### config.mk
export PLATFORM = ihp-sg13g2
export DESIGN_NAME = dwpe_seq_ctrl
export DESIGN_NICKNAME = d
export VERILOG_FILES = /design/src/rtl/dwpe_seq_ctrl.sv
export SDC_FILE = /design/constraint.sdc
export NUM_CORES = 1
export LEC_CHECK = 0
export BUFFER_PORTS_ARGS = -buffer_cell sg13g2_buf_2
export CAP_MARGIN = 15
export CORE_MARGIN = 18
export CORE_UTILIZATION = 35
export CTS_CLUSTER_SIZE = 6
export DETAILED_ROUTE_END_ITERATION = 6
export PLACE_DENSITY = 0.57
export SKIP_CTS_REPAIR_TIMING = 1
export SKIP_LAST_GASP = 1
export SYNTH_ARGS = -nofsm -noshare
export SYNTH_HDL_FRONTEND = slang
export SYNTH_SLANG_ARGS = --single-unit
### constraint.sdc
create_clock -name clk -period 2.96 [get_ports clk]
set_input_delay 0.296 -clock clk [delete_from_list [all_inputs] [get_ports clk]]
set_output_delay 0.296 -clock clk [all_outputs]
set_load 0.05 [all_outputs]
### src/rtl/dwpe_seq_ctrl.sv
// -----------------------------------------------------------------------------
// dwpe_seq_ctrl
//   Tap sequencer for the depthwise PE array. For every channel of a tile it
//   steps the KS x KS kernel taps, issuing weight-buffer reads, pixel-window
//   selects, PE enable and accumulator clear. It also flags the cycle in which
//   each channel's array result becomes final.
//
// Ports
//   clk          rising-edge clock
//   rst          asynchronous active-high reset
//   start        one-cycle tile request, sampled only in IDLE
//   num_ch       channels in tile, sampled with start
//   pix_ready    pixel window buffer can supply data this cycle (0 = stall)
//   busy         high while the tile is being issued / drained
//   done         one-cycle pulse once every channel has been captured
//   wt_rd_en     weight buffer read strobe (pix_ready-gated)
//   wt_rd_addr   ch*KS*KS + ky*KS + kx of the tap being read
//   dwpe_ena     array enable, one cycle after the matching wt_rd_en
//   pix_sel_ky   kernel row of the tap, aligned with dwpe_ena
//   pix_sel_kx   kernel column of the tap, aligned with dwpe_ena
//   acc_clr      accumulator clear, aligned with dwpe_ena of tap (0,0)
//   res_capture  array result for res_ch is final this cycle
//   res_ch       channel index belonging to res_capture
// -----------------------------------------------------------------------------
module dwpe_seq_ctrl #(
    parameter int KS  = 3,
    parameter int CHW = 8,
    parameter int AW  = 12,
    parameter int LAT = 2,
    localparam int KW = (KS > 1) ? $clog2(KS) : 1
) (
    input  logic           clk,
    input  logic           rst,
    input  logic           start,
    input  logic [CHW-1:0] num_ch,
    input  logic           pix_ready,
    output logic           busy,
    output logic           done,
    output logic           wt_rd_en,
    output logic [AW-1:0]  wt_rd_addr,
    output logic           dwpe_ena,
    output logic [KW-1:0]  pix_sel_ky,
    output logic [KW-1:0]  pix_sel_kx,
    output logic           acc_clr,
    output logic           res_capture,
    output logic [CHW-1:0] res_ch
);

    typedef enum logic [1:0] {
        S_IDLE  = 2'd0,
        S_RUN   = 2'd1,
        S_DRAIN = 2'd2,
        S_DONE  = 2'd3
    } state_t;

    state_t         state_q;
    logic           busy_q;
    logic           done_q;
    logic [CHW-1:0] num_ch_q;
    logic [CHW-1:0] ch_q;
    logic [KW-1:0]  ky_q;
    logic [KW-1:0]  kx_q;
    logic [AW-1:0]  addr_q;

    // Stage-1 (array-side) registers
    logic           s1_vld_q;
    logic [KW-1:0]  s1_ky_q;
    logic [KW-1:0]  s1_kx_q;
    logic           s1_clr_q;
    logic           s1_last_q;
    logic [CHW-1:0] s1_ch_q;

    // Latency pipeline: only channel-final taps are carried
    logic [LAT-1:0] lat_last_q;
    logic [CHW-1:0] lat_ch_q [LAT];

    logic issue;
    logic kx_wrap;
    logic ky_wrap;
    logic ch_wrap;
    logic pending;

    // The only input-to-output path: a stalled pixel buffer suppresses the read.
    assign issue   = (state_q == S_RUN) && pix_ready;
    assign kx_wrap = (kx_q == KW'(KS - 1));
    assign ky_wrap = (ky_q == KW'(KS - 1));
    assign ch_wrap = (ch_q == (num_ch_q - CHW'(1)));

    // The final tap of a tile is always a channel-final tap and the youngest
    // entry in flight, so the tile is drained once it has reached the last
    // latency stage. Older, non-final taps need no tracking.
    always_comb begin
        pending = s1_vld_q;
        for (int k = 0; k < LAT - 1; k++) begin
            pending = pending | lat_last_q[k];
        end
    end

    // Control FSM with its registered status outputs and tap counters
    always_ff @(posedge clk or posedge rst) begin
        if (rst) begin
            state_q  <= S_IDLE;
            busy_q   <= 1'b0;
            done_q   <= 1'b0;
            num_ch_q <= '0;
            ch_q     <= '0;
            ky_q     <= '0;
            kx_q     <= '0;
            addr_q   <= '0;
        end else begin
            case (state_q)
                S_IDLE: begin
                    done_q <= 1'b0;
                    if (start) begin
                        ch_q   <= '0;
                        ky_q   <= '0;
                        kx_q   <= '0;
                        addr_q <= '0;
                        if (num_ch != '0) begin
                            num_ch_q <= num_ch;
                            busy_q   <= 1'b1;
                            state_q  <= S_RUN;
                        end else begin
                            // Empty tile: report completion without issuing taps
                            done_q  <= 1'b1;
                            state_q <= S_DONE;
                        end
                    end
                end
                S_RUN: begin
                    if (issue) begin
                        // Taps are issued in address order, so the address
                        // simply counts up alongside the (ch,ky,kx) counters.
                        addr_q <= addr_q + AW'(1);
                        if (kx_wrap) begin
                            kx_q <= '0;
                            if (ky_wrap) begin
                                ky_q <= '0;
                                if (ch_wrap) begin
                                    ch_q    <= '0;
                                    state_q <= S_DRAIN;
                                end else begin
                                    ch_q <= ch_q + CHW'(1);
                                end
                            end else begin
                                ky_q <= ky_q + KW'(1);
                            end
                        end else begin
                            kx_q <= kx_q + KW'(1);
                        end
                    end
                end
                S_DRAIN: begin
                    if (!pending) begin
                        busy_q  <= 1'b0;
                        done_q  <= 1'b1;
                        state_q <= S_DONE;
                    end
                end
                S_DONE: begin
                    done_q  <= 1'b0;
                    addr_q  <= '0;
                    state_q <= S_IDLE;
                end
                default: begin
                    state_q <= S_IDLE;
                end
            endcase
        end
    end

    // Stage 1: delay the issued tap by one cycle to line up with weight data.
    // Selects are forced to zero on bubbles so idle outputs stay quiet.
    always_ff @(posedge clk or posedge rst) begin
        if (rst) begin
            s1_vld_q  <= 1'b0;
            s1_ky_q   <= '0;
            s1_kx_q   <= '0;
            s1_clr_q  <= 1'b0;
            s1_last_q <= 1'b0;
            s1_ch_q   <= '0;
        end else begin
            s1_vld_q  <= issue;
            s1_ky_q   <= issue ? ky_q : '0;
            s1_kx_q   <= issue ? kx_q : '0;
            s1_clr_q  <= issue && (ky_q == '0) && (kx_q == '0);
            s1_last_q <= issue && ky_wrap && kx_wrap;
            s1_ch_q   <= issue ? ch_q : '0;
        end
    end

    // Latency pipeline from dwpe_ena to final array result
    always_ff @(posedge clk or posedge rst) begin
        if (rst) begin
            lat_last_q <= '0;
            for (int k = 0; k < LAT; k++) begin
                lat_ch_q[k] <= '0;
            end
        end else begin
            lat_last_q[0] <= s1_last_q;
            lat_ch_q[0]   <= s1_last_q ? s1_ch_q : '0;
            for (int k = 1; k < LAT; k++) begin
                lat_last_q[k] <= lat_last_q[k-1];
                lat_ch_q[k]   <= lat_ch_q[k-1];
            end
        end
    end

    assign busy        = busy_q;
    assign done        = done_q;
    assign wt_rd_en    = issue;
    assign wt_rd_addr  = addr_q;
    assign dwpe_ena    = s1_vld_q;
    assign pix_sel_ky  = s1_ky_q;
    assign pix_sel_kx  = s1_kx_q;
    assign acc_clr     = s1_clr_q;
    assign res_capture = lat_last_q[LAT-1];
    assign res_ch      = lat_ch_q[LAT-1];

endmodule

### ihp-sg13g2_excerpts/config.mk
# Excerpt of ihp-sg13g2/config.mk
# The design's config.mk overrides what is set with ?=.
export DONT_USE_CELLS += \
sg13g2_lgcp_1 \
sg13g2_sighold \
sg13g2_slgcp_1 \
sg13g2_dfrbp_2
export IO_PLACER_V ?= Metal2
export IO_PLACER_H ?= Metal3
export CORE_MARGIN ?= 17.5
export PLACE_DENSITY ?= 0.65
export MIN_ROUTING_LAYER    ?= Metal2
export MAX_ROUTING_LAYER    ?= Metal5
### ihp-sg13g2_excerpts/tech.lef
# Excerpt of ihp-sg13g2/lef/sg13g2_tech.lef
LAYER Metal2
  TYPE ROUTING ;
  DIRECTION VERTICAL ;
  PITCH 0.48 ;
  WIDTH 0.20 ;
END Metal2
LAYER Metal3
  TYPE ROUTING ;
  DIRECTION HORIZONTAL ;
  PITCH 0.42 ;
  WIDTH 0.20 ;
END Metal3
LAYER Metal4
  TYPE ROUTING ;
  DIRECTION VERTICAL ;
  PITCH 0.48 ;
  WIDTH 0.20 ;
END Metal4
LAYER Metal5
  TYPE ROUTING ;
  DIRECTION HORIZONTAL ;
  PITCH 0.42 ;
  WIDTH 0.20 ;
END Metal5
# Excerpt of ihp-sg13g2/lef/sg13g2_stdcell.lef
SITE CoreSite
  CLASS CORE ;
  SIZE 0.48 BY 3.78 ;
END CoreSite
### ihp-sg13g2_excerpts/setRC.tcl
# Excerpt of ihp-sg13g2/setRC.tcl
# Resistance in kohm and capacitance in pF, per um of wire. Final timing uses extracted values instead.
set_layer_rc -layer Metal2 -resistance 2.53519E-03 -capacitance 1.69121E-04
set_layer_rc -layer Metal3 -resistance 1.54329E-03 -capacitance 1.82832E-04
set_layer_rc -layer Metal4 -resistance 6.31424E-04 -capacitance 1.66454E-04
set_layer_rc -layer Metal5 -resistance 6.84051E-04 -capacitance 8.57431E-05
set_wire_rc -signal -resistance 2.07259E-03 -capacitance 1.73072E-04
set_wire_rc -clock -resistance 2.48603E-03 -capacitance 1.44812E-04
### ihp-sg13g2_excerpts/cells.lib
/* Excerpt of the cell library that the flow read, with its values unchanged. It holds, for a
   selection of cell families, the type with the most total area after synthesis (run 1). Some cells
   of the worst setup path after layout (run 1) are included. Some of that path's arcs have their
   delay table, in full. Other cells, attributes and tables are omitted. */
/* ihp-sg13g2/lib/sg13g2_stdcell_typ_1p20V_25C.lib */
library (sg13g2_stdcell_typ_1p20V_25C) {
  delay_model : table_lookup;
  capacitive_load_unit (1,pf);
  leakage_power_unit : "1pW";
  time_unit : "1ns";
  voltage_unit : "1V";
  nom_temperature : 25;
  nom_voltage : 1.2;
  operating_conditions (sg13g2_stdcell_typ_1p20V_25C) {
    process : 1;
    temperature : 25;
    voltage : 1.2;
  }
  lu_table_template (TIMING_DELAY_7x7ds1) {
    variable_1 : input_net_transition;
    variable_2 : total_output_net_capacitance;
  }
  cell (sg13g2_and2_1) {
    area : 9.072;
    cell_leakage_power : 137.61;
    pin (X) {
      direction : "output";
      function : "(A*B)";
    }
    pin (A) {
      direction : "input";
      capacitance : 0.00254256;
      rise_capacitance : 0.00254437;
      fall_capacitance : 0.00254074;
    }
    pin (B) {
      direction : "input";
      capacitance : 0.00253612;
      rise_capacitance : 0.0025895;
      fall_capacitance : 0.00248274;
    }
  }
  cell (sg13g2_buf_1) {
    area : 7.2576;
    pin (X) {
      direction : "output";
      function : "A";
      timing () {
        related_pin : "A";
        timing_sense : positive_unate;
        timing_type : combinational;
        cell_rise (TIMING_DELAY_7x7ds1) {
          index_1 ("0.0186, 0.0966, 0.174, 0.3294, 0.6408, 1.263, 2.5074");
          index_2 ("0.001, 0.0234, 0.039, 0.0648, 0.108, 0.18, 0.3");
          values ( \
            "0.0497009, 0.115315, 0.158891, 0.230819, 0.350969, 0.551218, 0.884669", \
            "0.0829743, 0.149228, 0.192875, 0.26469, 0.385024, 0.585176, 0.91895", \
            "0.103788, 0.170779, 0.214343, 0.286279, 0.406452, 0.606907, 0.940268", \
            "0.132908, 0.202704, 0.246186, 0.317797, 0.437829, 0.63809, 0.971759", \
            "0.172056, 0.249008, 0.292117, 0.363637, 0.483223, 0.683356, 1.01661", \
            "0.224761, 0.315172, 0.358203, 0.429152, 0.5489, 0.747993, 1.08054", \
            "0.295565, 0.406667, 0.45348, 0.525325, 0.64542, 0.845755, 1.1786" \
          );
        }
      }
    }
    pin (A) {
      direction : "input";
      capacitance : 0.00226339;
      rise_capacitance : 0.00229273;
      fall_capacitance : 0.00223405;
    }
  }
  cell (sg13g2_dfrbpq_1) {
    area : 48.9888;
    cell_leakage_power : 510.516;
    pin (Q) {
      direction : "output";
      function : "IQ";
    }
    pin (CLK) {
      direction : "input";
      capacitance : 0.00276968;
      rise_capacitance : 0.00296935;
      fall_capacitance : 0.00253673;
    }
    pin (D) {
      direction : "input";
      capacitance : 0.00141962;
      rise_capacitance : 0.00140953;
      fall_capacitance : 0.00142972;
    }
    pin (RESET_B) {
      direction : "input";
      capacitance : 0.00508666;
      rise_capacitance : 0.00509659;
      fall_capacitance : 0.00507838;
    }
    ff (IQ,IQN) {
      clear : "RESET_B'";
      clocked_on : "CLK";
      next_state : "D";
    }
  }
  cell (sg13g2_mux2_1) {
    area : 18.144;
    cell_leakage_power : 246.339;
    pin (X) {
      direction : "output";
      function : "(!S*A0)+(S*A1)";
    }
    pin (A0) {
      direction : "input";
      capacitance : 0.00278055;
      rise_capacitance : 0.00282301;
      fall_capacitance : 0.00273808;
    }
    pin (A1) {
      direction : "input";
      capacitance : 0.00288461;
      rise_capacitance : 0.0029269;
      fall_capacitance : 0.00284232;
    }
    pin (S) {
      direction : "input";
      capacitance : 0.00505031;
      rise_capacitance : 0.00509659;
      fall_capacitance : 0.00500403;
    }
  }
  cell (sg13g2_nand2b_1) {
    area : 9.072;
    pin (Y) {
      direction : "output";
      function : "!(!A_N*B)";
      timing () {
        related_pin : "B";
        timing_sense : negative_unate;
        timing_type : combinational;
        cell_fall (TIMING_DELAY_7x7ds1) {
          index_1 ("0.0186, 0.0966, 0.174, 0.3294, 0.6408, 1.263, 2.5074");
          index_2 ("0.001, 0.0234, 0.039, 0.0648, 0.108, 0.18, 0.3");
          values ( \
            "0.0378554, 0.132506, 0.196462, 0.302053, 0.478916, 0.773413, 1.26427", \
            "0.0611691, 0.167966, 0.232847, 0.338875, 0.515902, 0.81089, 1.30158", \
            "0.0754259, 0.198831, 0.266945, 0.37446, 0.551809, 0.846785, 1.33795", \
            "0.0940075, 0.24977, 0.326231, 0.441276, 0.622631, 0.918241, 1.40941", \
            "0.118875, 0.329258, 0.423382, 0.556032, 0.754215, 1.0608, 1.55492", \
            "0.15409, 0.447406, 0.570418, 0.737968, 0.97323, 1.31611, 1.83709", \
            "0.205912, 0.609021, 0.783527, 1.00924, 1.31097, 1.72908, 2.32408" \
          );
        }
      }
    }
    pin (A_N) {
      direction : "input";
      capacitance : 0.00224218;
      rise_capacitance : 0.0022721;
      fall_capacitance : 0.00221226;
    }
    pin (B) {
      direction : "input";
      capacitance : 0.00302537;
      rise_capacitance : 0.00314371;
      fall_capacitance : 0.00290704;
    }
  }
  cell (sg13g2_nor2_1) {
    area : 7.2576;
    cell_leakage_power : 82.9235;
    pin (Y) {
      direction : "output";
      function : "!(A+B)";
    }
    pin (A) {
      direction : "input";
      capacitance : 0.00304068;
      rise_capacitance : 0.00301218;
      fall_capacitance : 0.00306918;
    }
    pin (B) {
      direction : "input";
      capacitance : 0.00291906;
      rise_capacitance : 0.00299277;
      fall_capacitance : 0.00284534;
    }
  }
  cell (sg13g2_o21ai_1) {
    area : 9.072;
    cell_leakage_power : 126.64;
    pin (Y) {
      direction : "output";
      function : "!((A1+A2)*B1)";
    }
    pin (A1) {
      direction : "input";
      capacitance : 0.00337155;
      rise_capacitance : 0.00346418;
      fall_capacitance : 0.00327892;
    }
    pin (A2) {
      direction : "input";
      capacitance : 0.0033406;
      rise_capacitance : 0.00352754;
      fall_capacitance : 0.00315366;
    }
    pin (B1) {
      direction : "input";
      capacitance : 0.00320963;
      rise_capacitance : 0.00329962;
      fall_capacitance : 0.00311964;
    }
  }
}
After elaboration in Yosys (flattened, before gate mapping)
Cells that the tools add are included.
Word-level totals
  logic and storage cells: 94
  bits in registers: 69
Operators by class
  equality and inequality tests: 13
  $add $sub $neg: 5
  bitwise logic cells: 1
  multiplexer cells: 37
  reduce and logical (&&, ||, !) cells: 21
Operators by type and width (count)
  $mux 8: 7
  $pmux 12 s3: 1
  $mux 2: 15
  $mux 12: 2
  $pmux 8 s2: 1
  $ne 2x2->1 const B: 7
  $add 12x1->12 const B: 1
  $reduce_and 3->1: 3
  $add 8x1->8 const B: 1
  $eq 2x2->1 const B: 4
  $eq 8x8->1: 1
  $pmux 2 s2: 2
  $pmux 2 s4: 1
  $reduce_and 4->1: 2
  $reduce_bool 8->1: 1
  $sub 8x1->8 const B: 1
  $logic_not 2->1: 3
  $mux 1: 6
  $reduce_and 6->1: 1
  $reduce_bool 3->1: 2
  $logic_and 1x1->1: 5
  $reduce_and 5->1: 1
  $add 2x1->2 const B: 2
  $reduce_bool 2->1: 2
  5 further kinds: 5

Depth between registers and ports, before layout
Gate-level depths: netlist (run 1).
  word-level depth: 7
  mapped depth: 8
  mapped depth without buffers: 6

Worst setup path before layout (run 1)
OpenSTA, ideal clock, no wires.
  path kind: flip-flop to flip-flop
  start: register state_q[1]
  end: register addr_q[10], in the netlist wt_rd_addr[10]
  arrival time: 1030 ps
  path buffers: 2
  cell stages (with the launch flop): 9
  path slack: 1800 ps
  cells stage by stage: dfrbpq_1 > buf_16 > nand2b_2 > o21ai_1 > nand4_1 > buf_4 > nor3_2 > xnor2_1 > nor2_1
Between the ends
  cells in the longest elaborated chain, start to end: 4
Ends and longest elaborated chain
  from (decl): RTL line 56  | state_t state_q;
  from (signal assigned): RTL line 102  | state_q <= S_IDLE;
  from (signal assigned): RTL line 122  | state_q <= S_RUN;
  from (signal assigned): RTL line 126  | state_q <= S_DONE;
  $eq 2x1->1: RTL line 84, 111
  $logic_and 1x1->1: RTL line 84  | assign issue = (state_q == S_RUN) && pix_ready;
  $ne 2x2->1 (no line)
  $reduce_and 3->1 (no line)
  to (signal assigned): RTL line 134  | addr_q <= addr_q + AW'(1);
  to (decl): RTL line 63  | logic [AW-1:0] addr_q;
Parallel ways exist; a longest one is shown, timed or not.
A chain may end at the register's enable or synchronous reset.

Worst setup path in the final report (run 1)
  start: register state_q[0]
  end: output port wt_rd_en
Between the ends
  cells in the longest elaborated chain, start to end: 2
Ends and longest elaborated chain
  $eq 2x1->1: RTL line 84
  $logic_and 1x1->1: RTL line 84
  to (decl): RTL line 39  | output logic wt_rd_en,
Every way passes these cells.

The excerpt's cells in the synthesized netlist (run 1)
Cells by type
  dfrbpq_1: count 69, total area 3380.2 um^2
  o21ai_1: count 23, total area 208.7 um^2
  and2_1: count 21, total area 190.5 um^2
  mux2_1: count 9, total area 163.3 um^2
  nor2_1: count 20, total area 145.2 um^2
  buf_1: count 11, total area 79.8 um^2
  nand2b_1: count 4, total area 36.3 um^2
  types not in the excerpt (25): count 141, total area 1422.3 um^2
  all cells: count 298, total area 5626.3 um^2

Slew, load and delay along the final worst setup path (run 1)
Extracted parasitics: loads include the wires, and delays are computed at the effective capacitance, not at the whole load.
Launch
  path kind: flip-flop to output port
  clock arrival at the launching flip-flop: 0.3218 ns
Arcs
  dfrbpq_1: arc CLK to Q, transitions rise to rise, wire delay to the input 0.0000 ns, slew at the input 0.0333 ns, load capacitance 0.0280 pF, arc delay 0.2415 ns
  nand2b_1: arc B to Y, transitions rise to fall, wire delay to the input 0.0002 ns, slew at the input 0.1194 ns, load capacitance 0.0313 pF, arc delay 0.2102 ns
  nor2_1: arc B to Y, transitions fall to rise, wire delay to the input 0.0003 ns, slew at the input 0.1909 ns, load capacitance 0.0309 pF, arc delay 0.2870 ns
  buf_1: arc A to X, transitions rise to rise, wire delay to the input 0.0002 ns, slew at the input 0.2765 ns, load capacitance 0.0315 pF, arc delay 0.2140 ns
  buf_2: arc A to X, transitions rise to rise, wire delay to the input 0.0005 ns, slew at the input 0.1351 ns, load capacitance 0.0520 pF, arc delay 0.1844 ns
End of the path
  arrival time: 1.4607 ns
  required time: 2.6640 ns
  path slack: 1.2033 ns

==> out/metrics.csv, run 1 <==
metric;value;unit
Setup Skew;4.232;ps
Routed WL per cell;21.79;µm
syn_nets;310;
Synth Instances;298;
Post-DP HPWL;6075;µm
GRT Util Overall;0.04444;
first-pass GRT wire length;13380;µm
vias post-DR;2114;
Die Width;162.8;µm
grt Metal2 use;0.1060;
Antenna Cells;0;
PwrDens;397.2;mW/mm²
CP delay by family, top;simple AND/OR/NAND/NOR gates;
final setup fails;0;
Mapped Area;0.005626;mm²
antenna violations before repair;0;
Clk pwr share;0.264;
# Max-Cap Violations;0;
initial core utilization;0.3573;
count leader, synth;dfrbpq_1;
CTS Buf Count;17;
CTS Buffer Depth;2;
CTS tree;built;
Synth Area per Inst;18.88;µm²
final core utilization;0.4078;
GRT busiest layer;Metal2;
fin crit share;0.5935;
final worst path period need;1757;ps
routing usage on Metal4;0;
sequential area share after synthesis;0.6008;
power share of the sequential group;0.588;
Synth top area share;0.6008;
Worst path slowest cell;nor2_1;
die area;0.02650;mm²
CP Data Required Time;2660;ps
ranking of synthesized cells by area;dfrbpq_1 (60%), o21ai_1 (3.7%), and2_1 (3.4%);
CTS sink cnt;69;
nets;373;
switching power of the nets;0.0005655;W
well tap count;0;
sw frac;0.2217;
leakage power;614.1;nW
Clock Root Buffer;buf_4;
Vias per Instance;5.714;
outcome;complete, but fails checks;
worst skew pair latency;320;ps
Yosys cell types;32;
fin area;0.006421;mm²
CP endpoint kind;output pin;
Antenna Violating Nets Remaining;0;
I/O pin cnt;42;
max-fanout violation count;1;
share of layout cells above drive strength 1;0.1784;
Die H;162.8;µm
Yosys reg bits;69;
Layout fillers;973;
Metal3 Track Usage GR;0.07505;
clock slew at reported path FFs;30;ps
internal power;0.001984;W
failing checks;fanout limit;
Ys Warns;1;
cell taking the most area after synthesis;dfrbpq_1;
mux cell area share after synthesis;0.02902;
vias in the first global route;2210;
1st-pass router iterations;4;
TNS Setup;0;ps
worst slew pin tran;441.1;ps
Peak Freq;569.2;MHz
largest family of logic cells by synthesized area;simple AND/OR/NAND/NOR gates;
GRT overflow;0;
largest net degree at the start of global routing;17;
Peak VDD IR;4858;µV
drt total wl;8062;µm
RSZ-0062 raised after global routing;no;
Synth Flop Type;dfrbpq_1;
CP max stage delay;290;ps
post-synthesis xor/xnor area fraction;0.04128;
gpl congestion;0.4975;
Crit Path Max Fanout;8;
initial drt markers;78;
Core Footprint;0.01575;mm²
HP Class;primary input to flip-flop;
CP Cell Sequence;nand2b_1 > nor2_1 > buf_1 > buf_2;
synthesis-to-finish area growth;14.12;%
Cell Rows;33;
Final Max Slew Viols;0;
normalized max-slew margin;0.8241;
Buffers & Inverters on Critical Path;2;
Final Hold Fails;0;
simple logic cell fraction of the synthesized area;0.1954;
complex-gate fraction of the synthesized area;0.08543;
H-tree depth;4;
Setup CP Type;flip-flop to output pin;
Placed Area;0.005969;mm²
Startpoint Class;flip-flop;
Comb pwr share;0.148;
DRC;0;
Synth top cells by count;dfrbpq_1 (69), o21ai_1 (23), and2_1 (21);
crit path DAT;1460;ps
Port Buffers;41;
## layout by cell type (no fill, tap or decap)
cell	instances
buf_4	1
nand2b_1	4
mux2_1	9
xnor2_1	10
nand4_1	3
nand3_1	15
nor2b_1	9
nor3_2	3
o21ai_1	23
inv_1	30
xor2_1	6
and2_1	21
a21oi_1	12
or3_2	1
nand2_1	14
buf_1	19
nand2b_2	1
dfrbpq_1	69
nor4_1	5
buf_2	41
buf_8	16
or2_1	4
or3_1	1
a22oi_1	4
and3_1	2
a221oi_1	2
or2_2	1
a21oi_2	1
nor3_1	16
nor2b_2	1
nor2_1	20
a21o_1	6
## final cells by class
class	instances	area, µm²	share of cell area
Clock buffer	17	391.9	0.06103
Clock inverter	11	59.88	0.009325
Inverter	19	103.4	0.01611
Multi-Input combinational cell	194	1976	0.3077
Sequential cell	69	3380	0.5264
Timing Repair Buffer	60	509.8	0.07940
## per-layer routing
metal | routed length, µm | vias up
Metal1 | - | 1188
Metal2 | 4321 | 908
Metal3 | 3663 | 18
Metal4 | 77 | 0
Metal5 | 0 | -
## sequential cells by signal (all words and copies together) (netlist names), 8 cells and up
name / cells
num_ch_q: 8
res_ch: 8
wt_rd_addr: 12
ch_q: 8
lat_ch_q: 8
s1_ch_q: 8
## worst register-to-register path, stage by stage, from the launching register on
cell	delay, ps
dfrbpq_1	210
buf_1	130
nand2b_2	160
o21ai_1	170
nand4_1	430
nor3_2	170
xnor2_1	130
nor2_1	50
## final timing paths
check / to / cells after the start / startpoint / slack, ps
worst min register to register: res_ch[7] / 0 / lat_ch_q[15] / 190
worst max register to register: wt_rd_addr[10] / 7 / state_q[1] / 1380
max in group asynchronous: num_ch_q[6] / 5 / rst / 1970
worst min-delay path: num_ch_q[5] / 2 / num_ch[5] / 170
worst max-delay path: wt_rd_en / 4 / state_q[0] / 1200
min in group asynchronous: acc_clr / 2 / rst / 230
## cells by family after synthesis
family / count (synthesis)
AND/OR/NAND/NOR: 121
flip-flops: 69
AO/OA/AOI/OAI: 48
buffers and inverters: 35
XOR/XNOR: 16
multiplexers: 9
## power by group through the flow
stage          Clock (W)  Sequential, W  Combinational (W)
2_1_floorplan          0        0.00159           0.000197
3_3_place_gp           0        0.00151           0.000377
3_5_place_dp           0        0.00151           0.000379
4_1_cts         0.000691        0.00150           0.000381
5_1_grt         0.000730        0.00151           0.000414
6_report        0.000673        0.00150           0.000378
## per-stage QoR
step | cells | power, W | hold WS [ps] | setup WS, ps
CTS | 370 | 0.002574 | 154.3 | 1175
finish | 370 | 0.002550 | 169.0 | 1203
detailed placement | 342 | 0.001893 | 184.2 | 1372
global route | 370 | 0.002658 | 142.0 | 1067
global placement | 342 | 0.001889 | 183.7 | 1415
floorplan | 298 | 0.001789 | 183.6 | 1252
(Power assumes the default switching activity.)
==> inputs of run 2 (changes only) <==
--- a/config.mk
+++ b/config.mk
@@ -11,7 +11,7 @@
 export CORE_UTILIZATION = 35
 export CTS_CLUSTER_SIZE = 6
 export DETAILED_ROUTE_END_ITERATION = 6
-export PLACE_DENSITY = 0.57
+export PLACE_DENSITY = 0.59
 export SKIP_CTS_REPAIR_TIMING = 1
 export SKIP_LAST_GASP = 1
 export SYNTH_ARGS = -nofsm -noshare
==> constraint.sdc (replaced) <==
create_clock -name clk -period 1.41 [get_ports clk]
set_input_delay 0.141 -clock clk [delete_from_list [all_inputs] [get_ports clk]]
set_output_delay 0.141 -clock clk [all_outputs]
set_load 0.05 [all_outputs]
==> out/metrics.csv, run 2 (synthesized netlist as in run 1, its figures left out) <==
metric;value;unit
outcome;complete, but fails checks;
failing checks;fanout limit;
Crit Path Max Fanout;8;
CP endpoint kind;output pin;
Antenna Cells;0;
commonest non-fill, non-tap cell in the layout;dfrbpq_1;
R2R Path Start;state_q[1];
final worst path period need;1282;ps
leakage power;607.8;nW
routed length on Metal2;4604;µm
HP Class;primary input to asynchronous set/reset pin;
initial core utilization;0.3573;
worst slew pin tran;290.8;ps
WL Metal3;3824;µm
Routed WL per cell;22.27;µm
vias in the first global route;2179;
crit path DAT;1140;ps
largest net degree at the start of global routing;17;
Final Hold Fails;0;
1st-pass router iterations;4;
H-tree depth;4;
vias post-DR;2151;
Final Power;0.005385;W
normalized max-slew margin;0.8840;
# Max-Cap Violations;0;
Antenna Violating Nets Remaining;0;
Critical path destination;wt_rd_en;
max-fanout violation count;1;
Peak Freq;779.8;MHz
depth of the most critical reg-to-reg path;7;
max reg flops;12;
commonest cells after routing, fill and taps aside;dfrbpq_1 (69), buf_2 (44), inv_1 (29);
WL Metal4;100;µm
CTS tree;built;
pre-CTS setup slack;114.5;ps
synthesis-to-finish area growth;17.41;%
CTS sink cnt;69;
share of layout cells above drive strength 1;0.1906;
final worst slack;127.5;ps
first-pass GRT wire length;13610;µm
CTS Buf Count;17;
Core Footprint;0.01575;mm²
Peak VDD IR;16930;µV
placed cell count;347;
Worst path slowest cell;dfrbpq_1;
Post-Layout Cell Count;383;
final setup fails;0;
Vias per Instance;5.616;
CP startpoint;state_q[1];
GRT Util Overall;0.04590;
Reg area;0.003380;mm²
nets;386;
reg2reg end;wt_rd_addr[6];
I/O pin cnt;42;
Setup CP Type;flip-flop to output pin;
Startpoint Class;flip-flop;
final core utilization;0.4195;
CP Cell Sequence;nand2b_2 > nor2_2 > buf_1 > buf_2;
Setup Skew;8.737;ps
Die Width;162.8;µm
r2r setup slk;140;ps
Port Buffers;41;
Cell Rows;33;
gpl congestion;0.4975;
drt total wl;8529;µm
RSZ-0062 raised after global routing;no;
Die H;162.8;µm
die area;0.02650;mm²
CP Data Required Time;1270;ps
worst skew pair latency;330;ps
Final Max Slew Viols;0;
DRC;0;
PwrDens;815.1;mW/mm²
initial drt markers;53;
area of the multi-input gates;0.001987;mm²
fin crit share;0.9095;
CTS Buffer Depth;2;
GRT overflow;0;
Post-DP HPWL;6273;µm
top routing layer in use;Metal4;
clock slew at reported path FFs;40;ps
Layout fillers;956;
CP max stage delay;230;ps
antenna violations before repair;0;
Clock Root Buffer;buf_4;
well tap count;0;
[run 2: how the worst min path moves through the flow]
stage | start | end | slack, ps
CTS | num_ch[6] | num_ch_q[6] | -9
detailed placement | lat_ch_q[12] | res_ch[4] | 180
floorplan | lat_ch_q[8] | res_ch[0] | 180
global route | rst | wt_rd_addr[2] | 70
global placement | lat_ch_q[15] | res_ch[7] | 180
finish | rst | wt_rd_addr[2] | 80
[run 2: power by group]
group          switching [W]  total, W  internal (W)
combinational       0.000488  0.000811      0.000323
sequential          0.000174   0.00316       0.00298
clock               0.000541   0.00142      0.000877
total                0.00120   0.00538       0.00418
[run 2: worst max-delay path: cells and delay by family, from the launching register on]
kind	cells	cell delay, ps
buf+inv	2	310
flops	1	230
simple gates	2	280
[run 2: final cells by class]
cell class                      instances  area share
Sequential cell                        69      0.5117
Multi-Input combinational cell        194      0.3007
Timing Repair Buffer                   73      0.1033
Clock buffer                           17     0.05932
Inverter                               19     0.01593
Clock inverter                         11    0.009063
[run 2: metrics by stage]
stage / hold WS, ps / setup TNS, ps / instance area (µm²)
floorplan: 183.6 / 0 / 5628
global placement: 184.2 / 0 / 6013
detailed placement: 184.2 / 0 / 6013
CTS: -9.465 / -3.624 / 6465
global route: 73.63 / 0 / 6606
finish: 76.12 / 0 / 6606
[run 2: metal layers]
metal	vias up	global-route usage
Metal1	1222	-
Metal2	914	0.1107
Metal3	15	0.07531
Metal4	0	0.001724
Metal5	-	0
==> inputs of run 3 (changes only) <==
--- a/config.mk
+++ b/config.mk
@@ -5,13 +5,14 @@
 export SDC_FILE = /design/constraint.sdc
 export NUM_CORES = 1
 export LEC_CHECK = 0
+export ABC_AREA = 1
 export BUFFER_PORTS_ARGS = -buffer_cell sg13g2_buf_2
 export CAP_MARGIN = 15
 export CORE_MARGIN = 18
-export CORE_UTILIZATION = 35
+export CORE_UTILIZATION = 51
 export CTS_CLUSTER_SIZE = 6
 export DETAILED_ROUTE_END_ITERATION = 6
-export PLACE_DENSITY = 0.59
+export PLACE_DENSITY = 0.8
 export SKIP_CTS_REPAIR_TIMING = 1
 export SKIP_LAST_GASP = 1
 export SYNTH_ARGS = -nofsm -noshare
==> out/metrics.csv, run 3 <==
metric;value;unit
outcome;complete, but fails checks;
failing checks;fanout limit;
Core Footprint;0.01053;mm²
Synth Area per Inst;16.54;µm²
CTS Buf Count;17;
CTS tree;built;
Placed Area;0.005882;mm²
fin crit share;0.9121;
CP endpoint kind;flip-flop;
sequential area share after synthesis;0.6193;
Clk pwr share;0.238;
pre-CTS setup slack;154.8;ps
WL Metal3;3386;µm
nets;417;
vias in the first global route;2100;
Die Width;139.4;µm
switching power of the nets;0.001535;W
clock slew at reported path FFs;30;ps
Synth top cells by count;dfrbpq_1 (69), nand2_1 (58), inv_1 (51);
drt total wl;8100;µm
max reg flops;12;
gpl congestion;0.4730;
Setup CP Type;flip-flop to flip-flop;
Post-Layout Cell Count;414;
cell taking the most area after synthesis;dfrbpq_1;
worst skew pair latency;330;ps
Comb pwr share;0.217;
RSZ-0062 raised after global routing;no;
initial drt markers;76;
Synth Instances;330;
count leader, synth;dfrbpq_1;
well tap count;0;
Layout fillers;559;
TNS Setup;0;ps
Setup Skew;5.557;ps
CTS Buffer Depth;2;
fin area;0.006467;mm²
ranking of synthesized cells by area;dfrbpq_1 (62%), nand2_1 (7.7%), nor2_1 (6.1%);
Crit Path Max Fanout;5;
Mapped Area;0.005458;mm²
Antenna Cells;0;
Peak Freq;777.6;MHz
share of layout cells above drive strength 1;0.1908;
internal power;0.004366;W
worst slew pin tran;351.2;ps
syn_nets;342;
leakage power;288.1;nW
Antenna Violating Nets Remaining;0;
antenna violations before repair;0;
final worst slack;123.9;ps
Routed WL per cell;19.57;µm
sw frac;0.2602;
Port Buffers;41;
Peak VDD IR;5777;µV
commonest cells after routing, fill and taps aside;dfrbpq_1 (69), inv_1 (61), nand2_1 (58);
normalized max-slew margin;0.8599;
Yosys cell types;24;
Vias per Instance;5.249;
# Max-Cap Violations;0;
Final Power;0.005901;W
Ys Warns;1;
PwrDens;912.6;mW/mm²
Cell Rows;27;
Clock Root Buffer;buf_4;
DRC;0;
final setup fails;0;
commonest non-fill, non-tap cell in the layout;dfrbpq_1;
final worst path period need;1286;ps
vias post-DR;2173;
first-pass GRT wire length;12540;µm
Post-DP HPWL;5993;µm
Final Hold Fails;0;
I/O pin cnt;42;
Synth top area share;0.6193;
WL Metal4;177;µm
largest net degree at the start of global routing;17;
Final Max Slew Viols;0;
CP Data Required Time;1610;ps
H-tree depth;4;
synthesis-to-finish area growth;18.48;%
Synth Flop Type;dfrbpq_1;
die area;0.01944;mm²
Die H;139.4;µm
crit path DAT;1490;ps
Startpoint Class;flip-flop;
max-fanout violation count;1;
routed length on Metal2;4536;µm
HP Class;primary input to flip-flop;
CTS sink cnt;69;
Yosys reg bits;69;
GRT overflow;0;
power share of the sequential group;0.545;
placed cell count;378;
1st-pass router iterations;4;
initial core utilization;0.5182;
GRT Util Overall;0.05823;
run 3: changes by cell type in the layout (fill, tap and decap cells not counted), sizes merged, moves of 7 or more:
cell	delta
nor2	+30
and2	-20
inv	+37
nor3	-11
buf	-7
nand2	+50
nor2b	-8
mux2	-9
run 3: area by class of cell:
class / count / area, µm² / share of cell area
clock inverters: 11 / 59.88 / 0.009259
repair buffers: 66 / 627.8 / 0.09708
clock buffers: 17 / 391.9 / 0.06061
flip-flops and latches: 69 / 3380 / 0.5227
inverters: 56 / 323.0 / 0.04994
multi-input cells: 195 / 1684 / 0.2604
run 3: power by group through the flow:
| stage | clock (W) | sequential, W | combinational [W] |
|---|---|---|---|
| global route | 0.00152 | 0.00324 | 0.00143 |
| CTS | 0.00144 | 0.00322 | 0.00127 |
| global placement | 0 | 0.00323 | 0.00121 |
| floorplan | 0 | 0.00337 | 0.000797 |
| detailed placement | 0 | 0.00325 | 0.00125 |
| finish | 0.00140 | 0.00322 | 0.00128 |
run 3: worst paths after layout:
| kind | startpoint | endpoint | cells after the start | slack (ps) |
|---|---|---|---|---|
| setup / recovery | ky_q[0] | ch_q[7] | 8 | 120 |
| hold / removal | start | done | 3 | 20 |
| setup reg to reg | ky_q[0] | ch_q[7] | 8 | 120 |
| hold reg to reg | lat_ch_q[14] | res_ch[6] | 0 | 190 |
| max in group asynchronous | rst | state_q[0] | 4 | 880 |
| min in group asynchronous | rst | pix_sel_kx[0] | 2 | 50 |
run 3: logic make-up (layout without fill, tap and decap cells):
logic type	after synthesis	in the layout	synth area share
flops	69	69	0.6193
xor+xnor	7	7	0.01862
buf+inv	66	150	0.07214
compound gates	37	37	0.06582
simple gates	151	151	0.2241
run 3: per-stage QoR:
stage | hold slack [ps] | utilization
6_report | 23.74 | 0.6140
3_5_place_dp | 184.2 | 0.5585
3_3_place_gp | 183.9 | 0.5585
4_1_cts | -27.94 | 0.6014
5_1_grt | 11.89 | 0.6140
2_1_floorplan | 183.6 | -
run 3: critical path, cell delays in order, from the launching register on:
cell and delay [ps]:
dfrbpq_1 190, inv_1 100, nand4_1 220, a21oi_2 130, nand2_2 120, nor2b_2 100, nand3_1 120, xnor2_1 120
nor2_1 60
run 3: layer usage:
| layer | up-vias | share of wire | track usage |
|---|---|---|---|
| Metal1 | 1241 | - | - |
| Metal2 | 907 | 0.56 | 0.1526 |
| Metal3 | 25 | 0.42 | 0.08778 |
| Metal4 | 0 | 0.022 | 0.0007234 |
| Metal5 | - | 0 | 0 |
